Note: the PDK is modified. The flow below ran on ASAP7 with modified .lib files, in which the cells' delays, pin capacitances and power were randomly rescaled. The results are therefore not those of the original ASAP7. The other PDK files (.lef, .gds, wire RC) are unchanged.

**src/rtl/dense_pkg.sv**
```systemverilog
// rtl/dense_pkg.sv - shared constants, FSM encoding and tag layout for the dense row server
package dense_pkg;

    localparam int DATA_W   = 32;
    localparam int ROW_W    = 10;
    localparam int NUM_ROWS = 560;
    localparam int ROW_LEN  = 560;
    localparam int PAIRS    = ROW_LEN / 2;
    localparam int MEM_AW   = 18;
    localparam int PIDX_W   = $clog2(PAIRS);

    localparam logic [1:0] ST_IDLE   = 2'd0;
    localparam logic [1:0] ST_STREAM = 2'd1;
    localparam logic [1:0] ST_DRAIN  = 2'd2;

    typedef struct packed {
        logic             valid;
        logic             last;
        logic [ROW_W-1:0] row;
    } tag_t;

    // row * PAIRS as a sum of shifted copies of row, one per set bit of PAIRS
    function automatic logic [MEM_AW-1:0] row_base(input logic [ROW_W-1:0] row);
        logic [MEM_AW-1:0] acc;
        acc = '0;
        for (int i = 0; i < PIDX_W; i++) begin
            if (PAIRS[i]) acc = acc + (MEM_AW'(row) << i);
        end
        return acc;
    endfunction

endpackage

```
**src/rtl/dense_tag_pipe.sv**
```systemverilog
// rtl/dense_tag_pipe.sv - delay line carrying beat tags alongside bank read data
module dense_tag_pipe
    import dense_pkg::*;
#(
    parameter int DEPTH = 1,
    parameter int W     = $bits(tag_t)
) (
    input  logic         clk,
    input  logic         rst,
    input  logic [W-1:0] tag_in,
    output logic [W-1:0] tag_out,
    output logic         any_valid
);

    logic [W-1:0] stages [DEPTH];

    always_ff @(posedge clk) begin
        if (rst) begin
            for (int i = 0; i < DEPTH; i++) stages[i] <= '0;
        end else begin
            stages[0] <= tag_in;
            for (int i = 1; i < DEPTH; i++) stages[i] <= stages[i-1];
        end
    end

    // the valid flag is the top bit of every tag
    always_comb begin
        any_valid = 1'b0;
        for (int i = 0; i < DEPTH; i++) any_valid = any_valid | stages[i][W-1];
    end

    assign tag_out = stages[DEPTH-1];

endmodule

```
**src/rtl/dense_row_server.sv**
```systemverilog
// rtl/dense_row_server.sv - streams requested dense-matrix rows as pairs from two interleaved banks
module dense_row_server
    import dense_pkg::*;
#(
    parameter int MEM_LAT = 1
) (
    input  logic              clk,
    input  logic              rst,
    input  logic              req_valid,
    input  logic [ROW_W-1:0]  req_row,
    output logic              req_ready,
    output logic              mem_en,
    output logic [MEM_AW-1:0] mem_addr,
    input  logic [DATA_W-1:0] mem_dout1,
    input  logic [DATA_W-1:0] mem_dout2,
    output logic [DATA_W-1:0] datain1,
    output logic [DATA_W-1:0] datain2,
    output logic              out_valid,
    output logic              out_last,
    output logic [ROW_W-1:0]  out_row,
    output logic              busy,
    output logic              err_range
);

    logic [1:0]        state;
    logic [PIDX_W-1:0] pidx;
    logic [MEM_AW-1:0] base;
    logic [ROW_W-1:0]  cur_row;
    logic              pend_full;
    logic [ROW_W-1:0]  pend_row;
    logic [1:0]        drain_cnt;

    logic              accept;
    logic              in_range;
    logic              acc_ok;
    logic              pidx_last;
    logic              load_en;
    logic              take_pend;
    logic              to_pend;
    logic [ROW_W-1:0]  load_row;

    tag_t              tag_in;
    tag_t              tag_out;
    logic              tag_busy;

    assign req_ready = !pend_full;
    assign accept    = req_valid && req_ready;
    assign in_range  = req_row < ROW_W'(NUM_ROWS);
    assign acc_ok    = accept && in_range;
    assign pidx_last = pidx == PIDX_W'(PAIRS - 1);

    // a new row may start whenever no row is mid-stream; the pending slot has priority
    always_comb begin
        load_en   = 1'b0;
        take_pend = 1'b0;
        load_row  = req_row;
        if (state != ST_STREAM || pidx_last) begin
            if (pend_full) begin
                load_en   = 1'b1;
                take_pend = 1'b1;
                load_row  = pend_row;
            end else if (acc_ok) begin
                load_en = 1'b1;
            end
        end
    end

    assign to_pend = acc_ok && !load_en;

    always_ff @(posedge clk) begin
        if (rst) begin
            state     <= ST_IDLE;
            pidx      <= '0;
            base      <= '0;
            cur_row   <= '0;
            pend_full <= 1'b0;
            pend_row  <= '0;
            drain_cnt <= '0;
            err_range <= 1'b0;
        end else begin
            err_range <= accept && !in_range;

            if (take_pend) begin
                pend_full <= 1'b0;
            end else if (to_pend) begin
                pend_full <= 1'b1;
                pend_row  <= req_row;
            end

            if (load_en) begin
                state   <= ST_STREAM;
                base    <= row_base(load_row);
                cur_row <= load_row;
                pidx    <= '0;
            end else begin
                case (state)
                    ST_STREAM: begin
                        if (pidx_last) begin
                            state     <= ST_DRAIN;
                            pidx      <= '0;
                            drain_cnt <= 2'(MEM_LAT - 1);
                        end else begin
                            pidx <= pidx + PIDX_W'(1);
                        end
                    end
                    ST_DRAIN: begin
                        if (drain_cnt == 2'd0) state <= ST_IDLE;
                        else drain_cnt <= drain_cnt - 2'd1;
                    end
                    default: ;
                endcase
            end
        end
    end

    assign mem_en   = state == ST_STREAM;
    assign mem_addr = mem_en ? base + MEM_AW'(pidx) : '0;

    always_comb begin
        tag_in.valid = mem_en;
        tag_in.last  = mem_en && pidx_last;
        tag_in.row   = mem_en ? cur_row : '0;
    end

    dense_tag_pipe #(
        .DEPTH (MEM_LAT),
        .W     ($bits(tag_t))
    ) u_tag_pipe (
        .clk       (clk),
        .rst       (rst),
        .tag_in    (tag_in),
        .tag_out   (tag_out),
        .any_valid (tag_busy)
    );

    assign out_valid = tag_out.valid;
    assign out_last  = tag_out.last;
    assign out_row   = tag_out.row;
    assign datain1   = tag_out.valid ? mem_dout1 : '0;
    assign datain2   = tag_out.valid ? mem_dout2 : '0;
    assign busy      = (state != ST_IDLE) || tag_busy;

endmodule
```
**config.mk**
```make
export PLATFORM = asap7
export DESIGN_NAME = dense_row_server
export DESIGN_NICKNAME = d
export VERILOG_FILES = /design/src/rtl/dense_pkg.sv /design/src/rtl/dense_tag_pipe.sv /design/src/rtl/dense_row_server.sv
export SDC_FILE = /design/constraint.sdc
export NUM_CORES = 1
export LEC_CHECK = 0
export BUFFER_PORTS_ARGS = -buffer_cell BUFx2_ASAP7_75t_R
export CELL_PAD_IN_SITES_DETAIL_PLACEMENT = 1
export CELL_PAD_IN_SITES_GLOBAL_PLACEMENT = 2
export CORE_MARGIN = 0.75
export CORE_UTILIZATION = 33
export CORNER = TC
export CTS_BUF_LIST = BUFx16f_ASAP7_75t_R
export DETAILED_ROUTE_END_ITERATION = 10
export PLACE_DENSITY = 0.95
export SLEW_MARGIN = 15
export SYNTH_ARGS = -nofsm -noshare
export SYNTH_HDL_FRONTEND = slang
export SYNTH_SLANG_ARGS = --single-unit
export TC_NLDM_LIB_FILES = /design/modified/asap7sc7p5t_AO_RVT_TT_nldm_211120.lib /design/modified/asap7sc7p5t_INVBUF_RVT_TT_nldm_220122.lib /design/modified/asap7sc7p5t_OA_RVT_TT_nldm_211120.lib /design/modified/asap7sc7p5t_SIMPLE_RVT_TT_nldm_211120.lib /design/modified/asap7sc7p5t_SEQ_RVT_TT_nldm_220123.lib
```
**constraint.sdc**
```tcl
# times in ps, capacitances in fF
create_clock -name clk -period 1835 [get_ports clk]
set_input_delay 367 -clock clk [delete_from_list [all_inputs] [get_ports clk]]
set_output_delay 367 -clock clk [all_outputs]
set_load 2 [all_outputs]
```
**asap7_excerpts/config.mk**
```make
# Excerpt of asap7/config.mk
# The design's config.mk overrides what is set with ?=.
export DONT_USE_CELLS          = *x1p*_ASAP7* *xp*_ASAP7*
export DONT_USE_CELLS          += SDF* ICG*
export PLACE_DENSITY ?= 0.60
export MIN_ROUTING_LAYER       ?= M2
export MIN_CLK_ROUTING_LAYER   ?= M4
export MAX_ROUTING_LAYER       ?= M7
```
**asap7_excerpts/tech.lef**
```lef
# Excerpt of asap7/lef/asap7_tech_1x_201209.lef
LAYER M1
  TYPE ROUTING ;
  DIRECTION VERTICAL ;
  PITCH 0.036 ;
  WIDTH 0.018 ;
END M1
LAYER M2
  TYPE ROUTING ;
  DIRECTION HORIZONTAL ;
  WIDTH 0.018 ;
  PITCH 0.045 0.036 ;
END M2
LAYER M3
  TYPE ROUTING ;
  DIRECTION VERTICAL ;
  PITCH 0.036 ;
  WIDTH 0.018 ;
END M3
LAYER M4
  TYPE ROUTING ;
  DIRECTION HORIZONTAL ;
  PITCH 0.048 ;
  WIDTH 0.024 ;
END M4
LAYER M5
  TYPE ROUTING ;
  DIRECTION VERTICAL ;
  PITCH 0.048 ;
  WIDTH 0.024 ;
END M5
LAYER M6
  TYPE ROUTING ;
  DIRECTION HORIZONTAL ;
  PITCH 0.064 ;
  WIDTH 0.032 ;
END M6
LAYER M7
  TYPE ROUTING ;
  DIRECTION VERTICAL ;
  PITCH 0.064 ;
  WIDTH 0.032 ;
  TYPE ROUTING ;
  DIRECTION VERTICAL ;
END M7
# Excerpt of asap7/lef/asap7sc7p5t_28_R_1x_220121a.lef
SITE asap7sc7p5t
  CLASS CORE ;
  SIZE 0.054 BY 0.270 ;
END asap7sc7p5t
```
**asap7_excerpts/setRC.tcl**
```tcl
# Excerpt of asap7/setRC.tcl
# kohm/um and fF/um, for estimates until the routed wires are extracted.
set_layer_rc -layer M2 -resistance 4.62311E-02 -capacitance 1.84542E-01
set_layer_rc -layer M3 -resistance 3.63251E-02 -capacitance 1.53955E-01
set_layer_rc -layer M4 -resistance 2.03083E-02 -capacitance 1.89434E-01
set_layer_rc -layer M5 -resistance 1.93005E-02 -capacitance 1.71593E-01
set_layer_rc -layer M6 -resistance 1.18619E-02 -capacitance 1.76146E-01
set_layer_rc -layer M7 -resistance 1.25311E-02 -capacitance 1.47030E-01
set_wire_rc -signal -resistance 3.23151E-02 -capacitance 1.73323E-01
set_wire_rc -clock -resistance 5.13971E-02 -capacitance 1.44549E-01
```
**asap7_excerpts/modified/cells.lib**
```liberty
/* modified .lib (not the original values) */
/* Excerpt of the modified library that the flow read. Cells: for some kinds of gate, the type with
   the most instances after synthesis of run 1. It also covers part of the worst setup path after
   layout of run 1. Some of that path's arcs have their delay table, with only the index points near
   the path's slews and loads. Of an arc's conditions, only those that set its delay on the path are
   kept. The other tables are samples, cut to their first index points. Units and nominal
   conditions, the same in each file, are given once. Other cells, attributes and tables are
   omitted. */
/* /design/modified/asap7sc7p5t_AO_RVT_TT_nldm_211120.lib (modified) */
library (asap7sc7p5t_AO_RVT_TT_nldm_211120) {
  delay_model : table_lookup;
  capacitive_load_unit (1,ff);
  leakage_power_unit : "1pW";
  time_unit : "1ps";
  voltage_unit : "1V";
  input_threshold_pct_fall : 50;
  input_threshold_pct_rise : 50;
  nom_voltage : 0.7;
  output_threshold_pct_fall : 50;
  output_threshold_pct_rise : 50;
  slew_lower_threshold_pct_fall : 10;
  slew_lower_threshold_pct_rise : 10;
  slew_upper_threshold_pct_fall : 90;
  slew_upper_threshold_pct_rise : 90;
  lu_table_template (delay_template_7x7_x1) {
    variable_1 : input_net_transition;
    variable_2 : total_output_net_capacitance;
  }
  cell (AO21x1_ASAP7_75t_R) {
    area : 0.08748;
    leakage_power () {
      value : 141.96;
    }
    pin (Y) {
      direction : output;
      function : "(A1 * A2) + (B)";
      timing () {
        related_pin : "A1";
        timing_sense : positive_unate;
        timing_type : combinational;
        cell_rise (delay_template_7x7_x1) {
          index_1 ("5, 10, 20");
          index_2 ("0.72, 1.44");
          values ( \
            "26.589, 31.8078", \
            "28.3558, 33.572", \
            "31.6011, 36.8228" \
          );
        }
      }
    }
    pin (A1) {
      direction : input;
      capacitance : 0.611627;
      rise_capacitance : 0.611627;
      fall_capacitance : 0.602227;
    }
    pin (A2) {
      direction : input;
      capacitance : 0.627022;
      rise_capacitance : 0.627022;
      fall_capacitance : 0.626571;
    }
    pin (B) {
      direction : input;
      capacitance : 0.627811;
      rise_capacitance : 0.620961;
      fall_capacitance : 0.627811;
    }
  }
}
/* /design/modified/asap7sc7p5t_INVBUF_RVT_TT_nldm_220122.lib (modified) */
library (asap7sc7p5t_INVBUF_RVT_TT_nldm_211120) {
  lu_table_template (delay_template_7x7_x1) {
    variable_1 : input_net_transition;
    variable_2 : total_output_net_capacitance;
  }
  cell (BUFx2_ASAP7_75t_R) {
    area : 0.0729;
    leakage_power () {
      value : 99.591;
    }
    pin (Y) {
      direction : output;
      function : "A";
      timing () {
        related_pin : "A";
        timing_sense : positive_unate;
        timing_type : combinational;
        cell_fall (delay_template_7x7_x1) {
          index_1 ("10, 20, 40");
          index_2 ("1.44, 2.88");
          values ( \
            "27.8129, 32.0501", \
            "32.8913, 37.0104", \
            "41.7744, 46.1218" \
          );
        }
      }
    }
    pin (A) {
      direction : input;
      capacitance : 0.496879;
      rise_capacitance : 0.496879;
      fall_capacitance : 0.496834;
    }
  }
  cell (INVx1_ASAP7_75t_R) {
    area : 0.04374;
    leakage_power () {
      value : 54.7399;
    }
    pin (Y) {
      direction : output;
      function : "!A";
      timing () {
        related_pin : "A";
        timing_sense : negative_unate;
        timing_type : combinational;
        cell_rise (delay_template_7x7_x1) {
          index_1 ("5, 10");
          index_2 ("0.72, 1.44");
          values ( \
            "11.9494, 17.0254", \
            "15.0499, 20.0955" \
          );
        }
      }
    }
    pin (A) {
      direction : input;
      capacitance : 0.626127;
      rise_capacitance : 0.626127;
      fall_capacitance : 0.625843;
    }
  }
}
/* /design/modified/asap7sc7p5t_OA_RVT_TT_nldm_211120.lib (modified) */
library (asap7sc7p5t_OA_RVT_TT_nldm_211120) {
  lu_table_template (delay_template_7x7_x1) {
    variable_1 : input_net_transition;
    variable_2 : total_output_net_capacitance;
  }
  power_lut_template (power_template_7x7_x1) {
    variable_1 : input_transition_time;
    variable_2 : total_output_net_capacitance;
  }
  cell (OA211x2_ASAP7_75t_R) {
    area : 0.11664;
    leakage_power () {
      value : 158.446;
    }
    pin (Y) {
      direction : output;
      function : "(A1 * B * C) + (A2 * B * C)";
      timing () {
        related_pin : "A1";
        timing_sense : positive_unate;
        timing_type : combinational;
        cell_rise (delay_template_7x7_x1) {
          index_1 ("5, 10, 20");
          index_2 ("1.44, 2.88");
          values ( \
            "28.1331, 32.6104", \
            "29.64, 34.1228", \
            "32.9498, 37.4165" \
          );
        }
      }
      internal_power () {
        related_pin : "C";
        when : "(!A1 * A2 * B)";
        rise_power (power_template_7x7_x1) {
          index_1 ("5, 10, 20");
          index_2 ("1.44, 2.88");
          values ( \
            "0.348481, 0.359928", \
            "0.344831, 0.356536", \
            "0.342232, 0.353039" \
          );
        }
      }
    }
    pin (A1) {
      direction : input;
      capacitance : 0.561306;
      rise_capacitance : 0.555591;
      fall_capacitance : 0.561306;
    }
    pin (A2) {
      direction : input;
      capacitance : 0.594444;
      rise_capacitance : 0.594149;
      fall_capacitance : 0.594444;
    }
    pin (B) {
      direction : input;
      capacitance : 0.452884;
      rise_capacitance : 0.452884;
      fall_capacitance : 0.445681;
    }
    pin (C) {
      direction : input;
      capacitance : 0.465122;
      rise_capacitance : 0.465122;
      fall_capacitance : 0.455234;
    }
  }
}
/* /design/modified/asap7sc7p5t_SIMPLE_RVT_TT_nldm_211120.lib (modified) */
library (asap7sc7p5t_SIMPLE_RVT_TT_nldm_211120) {
  lu_table_template (delay_template_7x7_x1) {
    variable_1 : input_net_transition;
    variable_2 : total_output_net_capacitance;
  }
  power_lut_template (power_template_7x7_x1) {
    variable_1 : input_transition_time;
    variable_2 : total_output_net_capacitance;
  }
  cell (AND2x2_ASAP7_75t_R) {
    area : 0.08748;
    leakage_power () {
      value : 101.854;
    }
    pin (Y) {
      direction : output;
      function : "(A * B)";
      internal_power () {
        related_pin : "B";
        rise_power (power_template_7x7_x1) {
          index_1 ("5, 10");
          index_2 ("1.44, 2.88, 5.76");
          values ( \
            "0.302918, 0.316632, 0.330674", \
            "0.297067, 0.31063, 0.324994" \
          );
        }
      }
    }
    pin (A) {
      direction : input;
      capacitance : 0.536492;
      rise_capacitance : 0.536492;
      fall_capacitance : 0.521814;
    }
    pin (B) {
      direction : input;
      capacitance : 0.584217;
      rise_capacitance : 0.583888;
      fall_capacitance : 0.584217;
    }
  }
  cell (AND3x1_ASAP7_75t_R) {
    area : 0.08748;
    pin (Y) {
      direction : output;
      function : "(A * B * C)";
      timing () {
        related_pin : "B";
        timing_sense : positive_unate;
        timing_type : combinational;
        cell_fall (delay_template_7x7_x1) {
          index_1 ("20, 40");
          index_2 ("0.72, 1.44");
          values ( \
            "26.081, 29.6188", \
            "32.824, 36.4919" \
          );
        }
      }
    }
    pin (A) {
      direction : input;
      capacitance : 0.654628;
      rise_capacitance : 0.653903;
      fall_capacitance : 0.654628;
    }
    pin (B) {
      direction : input;
      capacitance : 0.613847;
      rise_capacitance : 0.613847;
      fall_capacitance : 0.600622;
    }
    pin (C) {
      direction : input;
      capacitance : 0.613042;
      rise_capacitance : 0.613042;
      fall_capacitance : 0.598597;
    }
  }
  cell (FAx1_ASAP7_75t_R) {
    area : 0.20412;
    pin (CON) {
      direction : output;
      function : "(!A * !B) + (!A * !CI) + (!B * !CI)";
      timing () {
        related_pin : "CI";
        timing_sense : negative_unate;
        timing_type : combinational;
        when : "(!A * B)";
        cell_rise (delay_template_7x7_x1) {
          index_1 ("20, 40");
          index_2 ("1.44, 2.88");
          values ( \
            "46.9521, 65.4443", \
            "57.6459, 76.1468" \
          );
        }
      }
    }
    pin (SN) {
      direction : output;
      function : "(A * B * !CI) + (A * !B * CI) + (!A * B * CI) + (!A * !B * !CI)";
    }
    pin (A) {
      direction : input;
      capacitance : 1.47984;
      rise_capacitance : 1.47686;
      fall_capacitance : 1.47984;
    }
    pin (B) {
      direction : input;
      capacitance : 1.61734;
      rise_capacitance : 1.61665;
      fall_capacitance : 1.61734;
    }
    pin (CI) {
      direction : input;
      capacitance : 1.21051;
      rise_capacitance : 1.20876;
      fall_capacitance : 1.21051;
    }
  }
  cell (MAJx2_ASAP7_75t_R) {
    area : 0.13122;
    leakage_power () {
      value : 200.574;
    }
    pin (Y) {
      direction : output;
      function : "(A * B) + (A * C) + (B * C)";
    }
    pin (A) {
      direction : input;
      capacitance : 0.484071;
      rise_capacitance : 0.483776;
      fall_capacitance : 0.484071;
    }
    pin (B) {
      direction : input;
      capacitance : 0.913445;
      rise_capacitance : 0.906204;
      fall_capacitance : 0.913445;
    }
    pin (C) {
      direction : input;
      capacitance : 0.776798;
      rise_capacitance : 0.776798;
      fall_capacitance : 0.776124;
    }
  }
  cell (NAND2x1_ASAP7_75t_R) {
    area : 0.08748;
    leakage_power () {
      value : 71.1637;
    }
    pin (Y) {
      direction : output;
      function : "(!A) + (!B)";
      timing () {
        related_pin : "B";
        timing_sense : negative_unate;
        timing_type : combinational;
        cell_fall (delay_template_7x7_x1) {
          index_1 ("80, 160");
          index_2 ("2.88, 5.76");
          values ( \
            "49.5337, 71.0343", \
            "63.4676, 92.9082" \
          );
        }
      }
    }
    pin (A) {
      direction : input;
      capacitance : 0.910968;
      rise_capacitance : 0.910968;
      fall_capacitance : 0.877653;
    }
    pin (B) {
      direction : input;
      capacitance : 0.911105;
      rise_capacitance : 0.909736;
      fall_capacitance : 0.911105;
    }
  }
  cell (NOR2x1_ASAP7_75t_R) {
    area : 0.08748;
    leakage_power () {
      value : 91.0897;
    }
    pin (Y) {
      direction : output;
      function : "(!A * !B)";
      timing () {
        related_pin : "A";
        timing_sense : negative_unate;
        timing_type : combinational;
        cell_rise (delay_template_7x7_x1) {
          index_1 ("5, 10");
          index_2 ("0.72, 1.44, 2.88");
          values ( \
            "10.5406, 13.727, 20.0043", \
            "12.2483, 15.4599, 21.7698" \
          );
        }
      }
    }
    pin (A) {
      direction : input;
      capacitance : 0.871183;
      rise_capacitance : 0.838456;
      fall_capacitance : 0.871183;
    }
    pin (B) {
      direction : input;
      capacitance : 0.884947;
      rise_capacitance : 0.884947;
      fall_capacitance : 0.882798;
    }
  }
  cell (OR2x2_ASAP7_75t_R) {
    area : 0.08748;
    pin (Y) {
      direction : output;
      function : "(A) + (B)";
      timing () {
        related_pin : "B";
        timing_sense : positive_unate;
        timing_type : combinational;
        cell_fall (delay_template_7x7_x1) {
          index_1 ("40, 80");
          index_2 ("1.44, 2.88, 5.76, 11.52");
          values ( \
            "58.5483, 64.6657, 74.7474, 92.4704", \
            "73.3128, 79.7034, 90.1034, 108.171" \
          );
        }
      }
    }
    pin (A) {
      direction : input;
      capacitance : 0.435777;
      rise_capacitance : 0.426094;
      fall_capacitance : 0.435777;
    }
    pin (B) {
      direction : input;
      capacitance : 0.447857;
      rise_capacitance : 0.447857;
      fall_capacitance : 0.446821;
    }
  }
  cell (OR3x1_ASAP7_75t_R) {
    area : 0.08748;
    leakage_power () {
      value : 78.0413;
    }
    pin (Y) {
      direction : output;
      function : "(A) + (B) + (C)";
    }
    pin (A) {
      direction : input;
      capacitance : 0.508698;
      rise_capacitance : 0.508698;
      fall_capacitance : 0.506894;
    }
    pin (B) {
      direction : input;
      capacitance : 0.475633;
      rise_capacitance : 0.465899;
      fall_capacitance : 0.475633;
    }
    pin (C) {
      direction : input;
      capacitance : 0.475879;
      rise_capacitance : 0.465237;
      fall_capacitance : 0.475879;
    }
  }
  cell (XNOR2x2_ASAP7_75t_R) {
    area : 0.16038;
    leakage_power () {
      value : 146.653;
    }
    pin (Y) {
      direction : output;
      function : "(A * B) + (!A * !B)";
      timing () {
        related_pin : "A";
        timing_sense : positive_unate;
        timing_type : combinational;
        when : "B";
        cell_rise (delay_template_7x7_x1) {
          index_1 ("5, 10, 20");
          index_2 ("1.44, 2.88");
          values ( \
            "29.7177, 34.733", \
            "31.2845, 36.2992", \
            "34.3354, 39.3334" \
          );
        }
      }
    }
    pin (A) {
      direction : input;
      capacitance : 1.05047;
      rise_capacitance : 1.04586;
      fall_capacitance : 1.05047;
    }
    pin (B) {
      direction : input;
      capacitance : 1.01558;
      rise_capacitance : 1.01558;
      fall_capacitance : 0.902632;
    }
  }
}
/* /design/modified/asap7sc7p5t_SEQ_RVT_TT_nldm_220123.lib (modified) */
library (asap7sc7p5t_SEQ_RVT_TT_nldm_220123) {
  lu_table_template (delay_template_7x7) {
    variable_1 : input_net_transition;
    variable_2 : total_output_net_capacitance;
  }
  power_lut_template (passive_power_template_7x1) {
    variable_1 : input_transition_time;
  }
  cell (DFFHQNx1_ASAP7_75t_R) {
    area : 0.2916;
    leakage_power () {
      value : 241.224;
    }
    pin (QN) {
      direction : output;
      function : "IQN";
      timing () {
        related_pin : "CLK";
        timing_sense : non_unate;
        timing_type : rising_edge;
        cell_fall (delay_template_7x7) {
          index_1 ("10, 20");
          index_2 ("2.88, 5.76, 11.52");
          values ( \
            "90.4178, 108.934, 139.667", \
            "95.2919, 113.812, 144.557" \
          );
        }
      }
    }
    pin (CLK) {
      direction : input;
      capacitance : 0.441504;
      rise_capacitance : 0.441254;
      fall_capacitance : 0.441504;
      internal_power () {
        when : "(!D * !QN)";
        fall_power (passive_power_template_7x1) {
          index_1 ("5, 10, 20");
          values ( \
            "0.757465, 0.752935, 0.745148" \
          );
        }
      }
    }
    pin (D) {
      direction : input;
      capacitance : 0.519704;
      rise_capacitance : 0.519704;
      fall_capacitance : 0.516807;
    }
    ff (IQN,IQNN) {
      clocked_on : "CLK";
      next_state : "!D";
    }
  }
}
```
Results with the modified .lib:
The excerpt's cells in the synthesized netlist of run 1:

Instances and area
* AND2x2: count 78, total area 6.823 µm²
* DFFHQNx1: count 61, total area 17.788 µm²
* INVx1: count 54, total area 2.362 µm²
* OA211x2: count 40, total area 4.666 µm²
* NAND2x1: count 40, total area 3.499 µm²
* NOR2x1: count 29, total area 2.537 µm²
* AND3x1: count 28, total area 2.449 µm²
* OR3x1: count 28, total area 2.449 µm²
* BUFx2: count 27, total area 1.968 µm²
* AO21x1: count 15, total area 1.312 µm²
* XNOR2x2: count 13, total area 2.085 µm²
* MAJx2: count 13, total area 1.706 µm²
* OR2x2: count 9, total area 0.787 µm²
* FAx1: count 7, total area 1.429 µm²
* other types (24): count 79, total area 9.812 µm²
* total: count 521, total area 61.673 µm²

Worst setup path after layout of run 1, arc by arc:

Loads are pin plus wire capacitance. Wire resistance can move a delay away from a plain table lookup.

* kind: register -> output
* clock arrival at the launching flip-flop: 65.0 ps

Arcs
* DFFHQNx1: pins CLK -> QN, edge in and out rise -> fall, input wire delay 0.0 ps, input transition 14.2 ps, fanout 6, output load 5.00 fF, cell delay 106.0 ps, arrival at the output 171.0 ps
* OR2x2: pins B -> Y, edge in and out fall -> fall, input wire delay 0.2 ps, input transition 75.2 ps, fanout 2, output load 1.77 fF, cell delay 73.0 ps, arrival at the output 244.2 ps
* MAJx2: pins C -> Y, edge in and out fall -> fall, input wire delay 0.1 ps, input transition 25.2 ps, fanout 1, output load 0.83 fF, cell delay 51.0 ps, arrival at the output 295.3 ps
* MAJx2: pins C -> Y, edge in and out fall -> fall, input wire delay 0.1 ps, input transition 19.0 ps, fanout 2, output load 2.13 fF, cell delay 53.4 ps, arrival at the output 348.7 ps
* MAJx2: pins C -> Y, edge in and out fall -> fall, input wire delay 0.3 ps, input transition 27.5 ps, fanout 1, output load 0.99 fF, cell delay 52.5 ps, arrival at the output 401.5 ps
* MAJx2: pins C -> Y, edge in and out fall -> fall, input wire delay 0.1 ps, input transition 21.0 ps, fanout 1, output load 1.39 fF, cell delay 51.4 ps, arrival at the output 452.9 ps
* FAx1: pins CI -> CON, edge in and out fall -> rise, input wire delay 0.1 ps, input transition 22.5 ps, fanout 2, output load 1.57 fF, cell delay 49.9 ps, arrival at the output 503.0 ps
* NAND2x1: pins B -> Y, edge in and out rise -> fall, input wire delay 0.2 ps, input transition 89.8 ps, fanout 4, output load 3.46 fF, cell delay 55.6 ps, arrival at the output 558.8 ps
* OR3x1: pins C -> Y, edge in and out fall -> fall, input wire delay 0.4 ps, input transition 70.3 ps, fanout 4, output load 2.72 fF, cell delay 84.5 ps, arrival at the output 643.7 ps
* OR2x2: pins B -> Y, edge in and out fall -> fall, input wire delay 0.1 ps, input transition 47.2 ps, fanout 3, output load 2.16 fF, cell delay 64.2 ps, arrival at the output 708.0 ps
* OR3x1: pins C -> Y, edge in and out fall -> fall, input wire delay 0.2 ps, input transition 26.0 ps, fanout 3, output load 2.19 fF, cell delay 68.4 ps, arrival at the output 776.6 ps
* OR2x2: pins B -> Y, edge in and out fall -> fall, input wire delay 0.1 ps, input transition 40.5 ps, fanout 4, output load 3.61 fF, cell delay 67.3 ps, arrival at the output 844.0 ps
* OR3x1: pins C -> Y, edge in and out fall -> fall, input wire delay 0.3 ps, input transition 34.3 ps, fanout 1, output load 0.80 fF, cell delay 60.2 ps, arrival at the output 904.5 ps
* AND3x1: pins B -> Y, edge in and out fall -> fall, input wire delay 0.1 ps, input transition 24.3 ps, fanout 1, output load 0.55 fF, cell delay 26.7 ps, arrival at the output 931.2 ps
* BUFx2: pins A -> Y, edge in and out fall -> fall, input wire delay 0.0 ps, input transition 16.1 ps, fanout 1, output load 2.19 fF, cell delay 33.0 ps, arrival at the output 964.2 ps

* data arrival time: 964.5 ps
* data required time: 1468.0 ps
* slack: 503.5 ps

Results with the modified .lib:
==> results of run 1 <==
-- layout by cell type, fill, tap and decap left out, drive strengths merged, types with 9 or more instances in the layout --
master,count
NOR2,29
OR3,28
AO21,16
OA21,9
AND3,29
OAI21,11
NAND2,41
BUF,189
XNOR2,14
DFFHQN,61
INV,62
XOR2,12
AND2,79
OR2,9
MAJ,13
OA211,40
-- final timing paths --
check                                from                                 end  slack [ps]  cells after the start
setup / recovery     pidx[3]$_SDFFE_PP0P_                        mem_addr[17]         504                     14
hold / removal    cur_row[8]$_SDFFE_PP0P_  u_tag_pipe.stages[0][8]$_SDFF_PP0_          78                      1
hold reg to reg   cur_row[8]$_SDFFE_PP0P_  u_tag_pipe.stages[0][8]$_SDFF_PP0_          78                      1
setup reg to reg    state[0]$_SDFFE_PP0P_               base[16]$_SDFFE_PP0P_         601                     15
-- routing by layer --
metal | routed length (µm) | GRT usage | vias to the layer above
M6 | 0 | 0 | 0
M2 | 600 | 0.1780 | 2711
M3 | 749 | 0.1686 | 266
M1 | - | - | 2021
M4 | 160 | 0.03153 | 69
M5 | 52 | 0.02292 | 0
M7 | 0 | 0 | -
-- stage by stage --
stage                     std cells  total power [mW]
after floorplan                 521           0.09670
after global placement          766            0.1065
after detailed placement        766            0.1071
after CTS                       782            0.2096
after global routing            782            0.2129
final                           782            0.2091
-- power breakdown --
part | leakage, nW | internal, mW | switching, mW
registers | 14.2 | 0.0567 | 0.00222
logic | 46.8 | 0.0287 | 0.0178
clock network | 4.73 | 0.0852 | 0.0184
total | 65.8 | 0.171 | 0.0384
-- registers in the layout (all words and copies together), names as in the netlist --
register and cells:
drain_cnt 2, pidx 9, err_range 1, cur_row 9
pend_row 10, state 2, u_tag_pipe.stages 12, base 15
pend_full 1
-- area by class of cell --
class                           instances  area [µm²]  area share
Multi-Input combinational cell        370       38.74      0.4893
Sequential cell                        61       17.79      0.2247
Timing Repair Buffer                  177       12.95      0.1635
Clock buffer                           12       3.849     0.04862
Tap cell                              100       2.916     0.03683
Inverter                               58       2.683     0.03389
Clock inverter                          4      0.2479    0.003131
-- worst max-delay path: cells and delay by family, from the launching register on --
family	cells	cell delay [ps]
simple gates	8	500
buf+inv	1	33
fa+ha+maj	5	258
flops	1	106
-- cell families (layout without fill, tap and decap cells) --
kind of cell    count (synthesis)  after routing  share of synthesized area
buf+inv                        90            251                    0.08345
simple gates                  233            233                     0.3416
compound gates                 91             91                     0.1678
xor+xnor                       26             26                    0.06785
flops                          61             61                     0.2884
fa+ha+maj                      20             20                    0.05083
==> run summary, run 1 <==
In this run the horizontal extent of the chip is 15.17 µm. The most frequently used cell type in the post-synthesis netlist is AND2x2_ASAP7_75t_R. Total nets after synthesis: 605. The number of instances in the synthesized netlist was 521; the number of unique standard cell types used by synthesis was 38. The wire length per cell was 1.999 µm. The overall routed net length was 1563 µm; the top-level port count was 175. For this run, the detailed router's first-pass iteration total came to 4. The smallest hold slack was 77.65 ps; the final core utilization was 0.4292. The tools report the number of fill cells in the layout as 1228.

The die covers 230.1 µm². The hold violation count in the final report came out at 0. The share of the synthesized area in the top cell type works out to 0.2884. Detailed placement ended at an HPWL of 1258 µm.

Buffers inserted to repair hold after CTS numbered 0. The class of the most critical hold timing path is flop to flop. The flow ran to the end, and the final reports show no timing, DRC or antenna violations. The number of rows in the core area is 50, and the clock-pin slew of the registers on the worst-case setup and hold paths is 14 ps. DFFHQNx1_ASAP7_75t_R takes more of the synthesized area than any other cell. For the total negative setup slack, the log shows 0 ps. The violation count after the first detailed-routing iteration was 90; the post-cts gate resize count was 0.

Share of flip-flops with an asynchronous set or reset after synthesis: 0. TritonCTS built the clock tree. The tools report the buffer levels on the longest clock path as 2. The startpoint-to-endpoint class of the critical path was flop to output port.

The core area is 184.4 µm². Setup repair after global routing left no endpoint under its margin. The run gives 0.2884 as the post-synthesis sequential area ratio.

The finished cells cover 79.17 µm². The worst setup path is launched from a flop. In this design, the stage delay of the slowest critical-path cell is 106 ps. For the final number of max-transition violations, the log shows 0. The detail route stage leaves a number of antenna-violating nets equal to 0.

The synthesized design contains 61 register bits. For this run, the post-layout net count is 761. The signal on the critical path passes through OR2x2 -> MAJx2 -> MAJx2 -> MAJx2 -> MAJx2 -> FAx1 -> NAND2x1 -> OR3x1 -> OR2x2 -> OR3x1 -> OR2x2 -> OR3x1 -> AND3x1 -> BUFx2.

Buffers inserted during clock tree synthesis total 9. The logs give 2468 µm for the first-pass GRT wire length and 4961 for the number of global-route vias before repair. For the pin with the worst max-slew slack, the measured transition is 240.2 ps. Final clock period utilization by the worst path: 0.7256. STA classifies the critical path endpoint as an output port.

The commonest register cell after synthesis is DFFHQNx1_ASAP7_75t_R. The overall global routing resource usage was 0.08248; the worst setup timing slack at the placement stage was 576.2 ps. For the finished layout, the period the worst path requires is 1331 ps. The fraction of final layout cells with drive strength greater than 1 came out at 0.5557. The antenna cell count is 0, and the area added between synthesis and finish is 28.37%. The cell sitting at the root of the clock tree is a BUFx16f_ASAP7_75t_R.

Post-CTS timing repair inserted 0 buffers for setup. The placement-stage cell area was 75.07 µm². Number of max-cap violations: 0.

For the initial cell density of the core, the log shows 0.3344. After layout, the worst setup slack is 503.5 ps. Maximum fanout along the worst path: 6. The worst path arrival time is 964 ps, and the routability congestion estimate from global placement is 0.5647.

The count of yosys warnings during synthesis is 1, and the pin count of the biggest net entering global routing is 66. After detailed routing, the number of vias per cell comes to 6.480. The later pin in the worst-skew pair is clocked with a latency of 66 ps. After synthesis the cells add up to 61.67 µm².

CTS saw 61 sinks. The largest clock skew in the final design is 4.890 ps, and the fmax is 751.1 MHz. After detailed routing, the number of remaining DRC violations is 0. For this design, the slowest cell found on the critical path is DFFHQNx1_ASAP7_75t_R. For this run the aggregate overflow at the end of global routing stands at 0. By instance count, the cell type seen most on the critical path is MAJx2_ASAP7_75t_R. In this run the static leakage power is 65.79 nW. The worst-case IR drop observed on VDD is 0.8597 mV. The via count was 5067; the die boundary height was 15.17 µm.

Counting instances in the post-synthesis netlist gives the leading cell types as 78 x AND2x2_ASAP7_75t_R, 61 x DFFHQNx1_ASAP7_75t_R, 54 x INVx1_ASAP7_75t_R, 40 x NAND2x1_ASAP7_75t_R, 40 x OA211x2_ASAP7_75t_R. Sorting the synthesized cells by area gives the leading types as DFFHQNx1_ASAP7_75t_R 29%, AND2x2_ASAP7_75t_R 11%, OA211x2_ASAP7_75t_R 7.6%. Setup violations remaining at the end of the flow were counted as 0.

Data required time at the worst endpoint: 1468 ps. The tightest slew margin relative to the limit was 0.2495; the power density over the cells was 2642 nW/µm². The clock tree synthesis step divided the H-tree into 3 levels. In this run the tool buffered the top-level ports with 174 buffer cells. The post-synthesis average cell area came out at 0.1184 µm².
No activity file was read; power rests on OpenSTA's default activity.
==> inputs of run 2 (changes only) <==
Settings changed: CORE_UTILIZATION 33 to 31, PLACE_DENSITY 0.95 to 0.9.
Clock period 1835 ps to 1270 ps, I/O delays scaled along.
Results with the modified .lib:
==> run 2 against run 1 <==
- global-route usage shrank 0.24 points
- cell area shrank 0.79%
- largest power group unchanged
- critical path depth is the same
- routed wire length grew 1.7%
- critical endpoint unchanged
==> run summary, run 2 (synthesis results as in run 1) <==
Startpoint-to-endpoint class of the critical path: flop to output port (unchanged). The maximum fanout along the worst path is 6 (unchanged). Data required time at the worst endpoint: 1016 ps (was 1468 ps). The largest incremental delay on the critical path was 107 ps (was 106 ps); the die footprint was 243.5 µm² (was 230.1 µm²). Ordered cell list for the critical path: OR2x2 -> MAJx2 -> MAJx2 -> MAJx2 -> MAJx2 -> FAx1 -> NAND2x1 -> OR3x1 -> OR2x2 -> OR3x1 -> OR2x2 -> OR3x1 -> AND3x1 -> BUFx2 (unchanged). The logic depth of the worst path, buffers included is 14 (unchanged), and the worst setup timing slack at the placement stage is 83.05 ps (was 576.2 ps).

The antenna cell count is 0 (unchanged), and the latest clock arrival within the worst-skew pair is 66 ps (about the same). The startpoint type of the worst setup path was a flop (unchanged). For the finished layout, the period the worst path requires is 1218 ps.

The hold violation count in the final report is 0 (unchanged), and the final core utilization is 0.3969 (was 0.4292). The depth of the most critical reg-to-reg path was 16 (was 15). The root buffer cell is BUFx16f_ASAP7_75t_R (unchanged). Half-perimeter wire length after detailed placement: 1292 µm (was 1258 µm). Static timing analysis puts the maximum clock frequency at 820.8 MHz. Setup-violating endpoint count in the final report: 0 (unchanged). Leading registers by flop count: base x15, u_tag_pipe.stages x12, pend_row x10 (unchanged).

The violation count after the first detailed-routing iteration was 98 (was 90). The tightest slew margin relative to the limit came out at 0.2561 (was 0.2495). The wire length per cell was 2.019 µm (was 1.999 µm). Cell type group with the largest total delay on the critical path: simple AND/OR/NAND/NOR gates (unchanged). The endpoint class of the critical path is an output port (unchanged). The critical path's most frequent cell was MAJx2_ASAP7_75t_R (unchanged). The number of buffers added to fix hold violations after cts is 0 (unchanged). The slew at the pin closest to its max-slew limit works out to 238.0 ps (was 240.2 ps).

The overall global routing resource usage is 0.08011 (was 0.08248), and the count of TritonRoute iterations in the first routing pass is 4 (unchanged). Area added between synthesis and finish: 27.35% (was 28.37%). The tools report the number of global-route vias before repair as 5018 (was 4961). The power density over the cells is 3442 nW/µm² (was 2642 nW/µm²). Pin count of the biggest net entering global routing: 66 (unchanged).

TritonCTS built the clock tree. The die boundary height works out to 15.60 µm (was 15.17 µm). Setup repair after global routing left no endpoint under its margin. The reported leakage power is 64.85 nW (was 65.79 nW), and the overflow left after global routing is 0 (unchanged). Post-detailed-route via-to-cell ratio: 6.307 (was 6.480). The clock-pin slew of the registers on the worst-case setup and hold paths works out to 13 ps (was 14 ps). Largest clock skew in the final design: 5.310 ps (was 4.890 ps). The flow ran to the end, and the final reports show no timing, DRC or antenna violations. The tools report the post-route DRC violation count as 0 (unchanged). For the routability congestion estimate from global placement, the log shows 0.5571 (was 0.5647). The class of the most critical hold timing path was flop to flop (unchanged). The number of rows in the core area is 52 (was 50), and the overall routed net length is 1589 µm (was 1563 µm). The fraction of final layout cells with drive strength greater than 1 is 0.5520 (was 0.5557). The number of cells on the worst hold path works out to 1 (unchanged).

The number of fill cells in the layout is 1293 (was 1228), and the initial cell density of the core is 0.3117 (was 0.3344). The worst reg-to-reg setup slack is 75 ps (was 601 ps), and the via count is 4964 (was 5067). The buffer levels on the longest clock path came out at 2 (unchanged). The most common library cell in the layout ignoring fill and taps is BUFx2_ASAP7_75t_R (unchanged). For the top-level port count, the log shows 175 (unchanged). The die width was 15.60 µm (was 15.17 µm).

The flip-flop count of the largest register after layout was 15 (unchanged); the remaining antenna violation count was 0 (unchanged). Most frequent cells in the layout: 174 x BUFx2_ASAP7_75t_R, 78 x AND2x2_ASAP7_75t_R, 61 x DFFHQNx1_ASAP7_75t_R, 56 x INVx1_ASAP7_75t_R (was 174 x BUFx2_ASAP7_75t_R, 78 x AND2x2_ASAP7_75t_R, 61 x DFFHQNx1_ASAP7_75t_R, 53 x INVx1_ASAP7_75t_R). The post-cts gate resize count is 0 (unchanged), and the first-pass GRT wire length is 2549 µm (was 2468 µm). The run gives 9 (unchanged) as the total CTS buffers. The master of the slowest instance on the critical path was DFFHQNx1_ASAP7_75t_R (unchanged). The count of nets after finishing was 762 (was 761); the worst path arrival time was 964 ps (about the same). The core area came out at 197.9 µm² (was 184.4 µm²). Register ranked first by flip-flop count: base (unchanged). The tools report the final number of max-transition violations as 0 (unchanged). For the number of max-cap violations, the log shows 0 (unchanged). The logs give 0 (unchanged) for the number of buffers inserted by post-CTS setup repair and 3 (unchanged) for the deepest level of the CTS H-tree. The total negative setup slack was 0 ps (unchanged); the number of input and output port buffers inserted was 174 (unchanged). The final setup slack of the worst path is 51.61 ps (was 503.5 ps).

The worst-case vdd ir drop was 1.217 mV (was 0.8597 mV). The buffers plus inverters on the worst setup path came out at 1 (unchanged). For the number of sinks driven by the clock tree, the log shows 61 (unchanged).

The final clock period utilization by the worst path works out to 0.9594.
==> run 2: cell types whose count changed in the layout (fill, tap and decap cells not counted), sizes merged <==
cell	before	now
INV	62	65
BUF	189	187
==> run 2: worst reg2reg max path, delay by kind of cell (launching register included) <==
family,cells,stage delay (ps)
buf+inv,3,219
compound gates,5,180
xor+xnor,1,53
flops,1,108
simple gates,4,318
fa+ha+maj,3,297
==> run 2: area by class of cell <==
type | instances | area, µm² | area share
Inverter | 58 | 2.683 | 0.03416
Multi-Input combinational cell | 370 | 38.74 | 0.4932
Clock inverter | 7 | 0.3791 | 0.004826
Tap cell | 104 | 3.033 | 0.03861
Timing Repair Buffer | 178 | 13.03 | 0.1660
Clock buffer | 9 | 2.887 | 0.03676
Sequential cell | 61 | 17.79 | 0.2265
==> run 2: final timing paths <==
check                                from                                 end
setup / recovery     pidx[3]$_SDFFE_PP0P_                        mem_addr[17]
hold reg to reg   cur_row[8]$_SDFFE_PP0P_  u_tag_pipe.stages[0][8]$_SDFF_PP0_
setup reg to reg    state[0]$_SDFFE_PP0P_               base[16]$_SDFFE_PP0P_
hold / removal    cur_row[8]$_SDFFE_PP0P_  u_tag_pipe.stages[0][8]$_SDFF_PP0_
==> run 2: power breakdown <==
part / switching, mW / internal (mW)
Clock: 0.0245 / 0.0932
Sequential: 0.00324 / 0.0821
Combinational: 0.0257 / 0.0416
Total: 0.0535 / 0.217
==> run 2: routing by layer <==
| metal | track usage | vias to the layer above | wire [µm] |
|---|---|---|---|
| M1 | - | 2023 | - |
| M2 | 0.1737 | 2619 | 632 |
| M3 | 0.1637 | 257 | 754 |
| M4 | 0.03007 | 65 | 149 |
| M5 | 0.02238 | 0 | 52 |
| M6 | 0 | 0 | 0 |
| M7 | 0 | - | 0 |
==> run 2: stage by stage <==
stage | cells | power [mW] | cell area [µm²] | hold slack, ps
4_1_cts | 787 | 0.2713 | 78.54 | 78.11
5_1_grt | 787 | 0.2763 | 78.54 | 82.24
3_3_place_gp | 771 | 0.1541 | 75.28 | 78.70
3_5_place_dp | 771 | 0.1549 | 75.28 | 80.81
2_1_floorplan | 521 | 0.1397 | 61.67 | 75.92
6_report | 787 | 0.2704 | 78.54 | 77.95
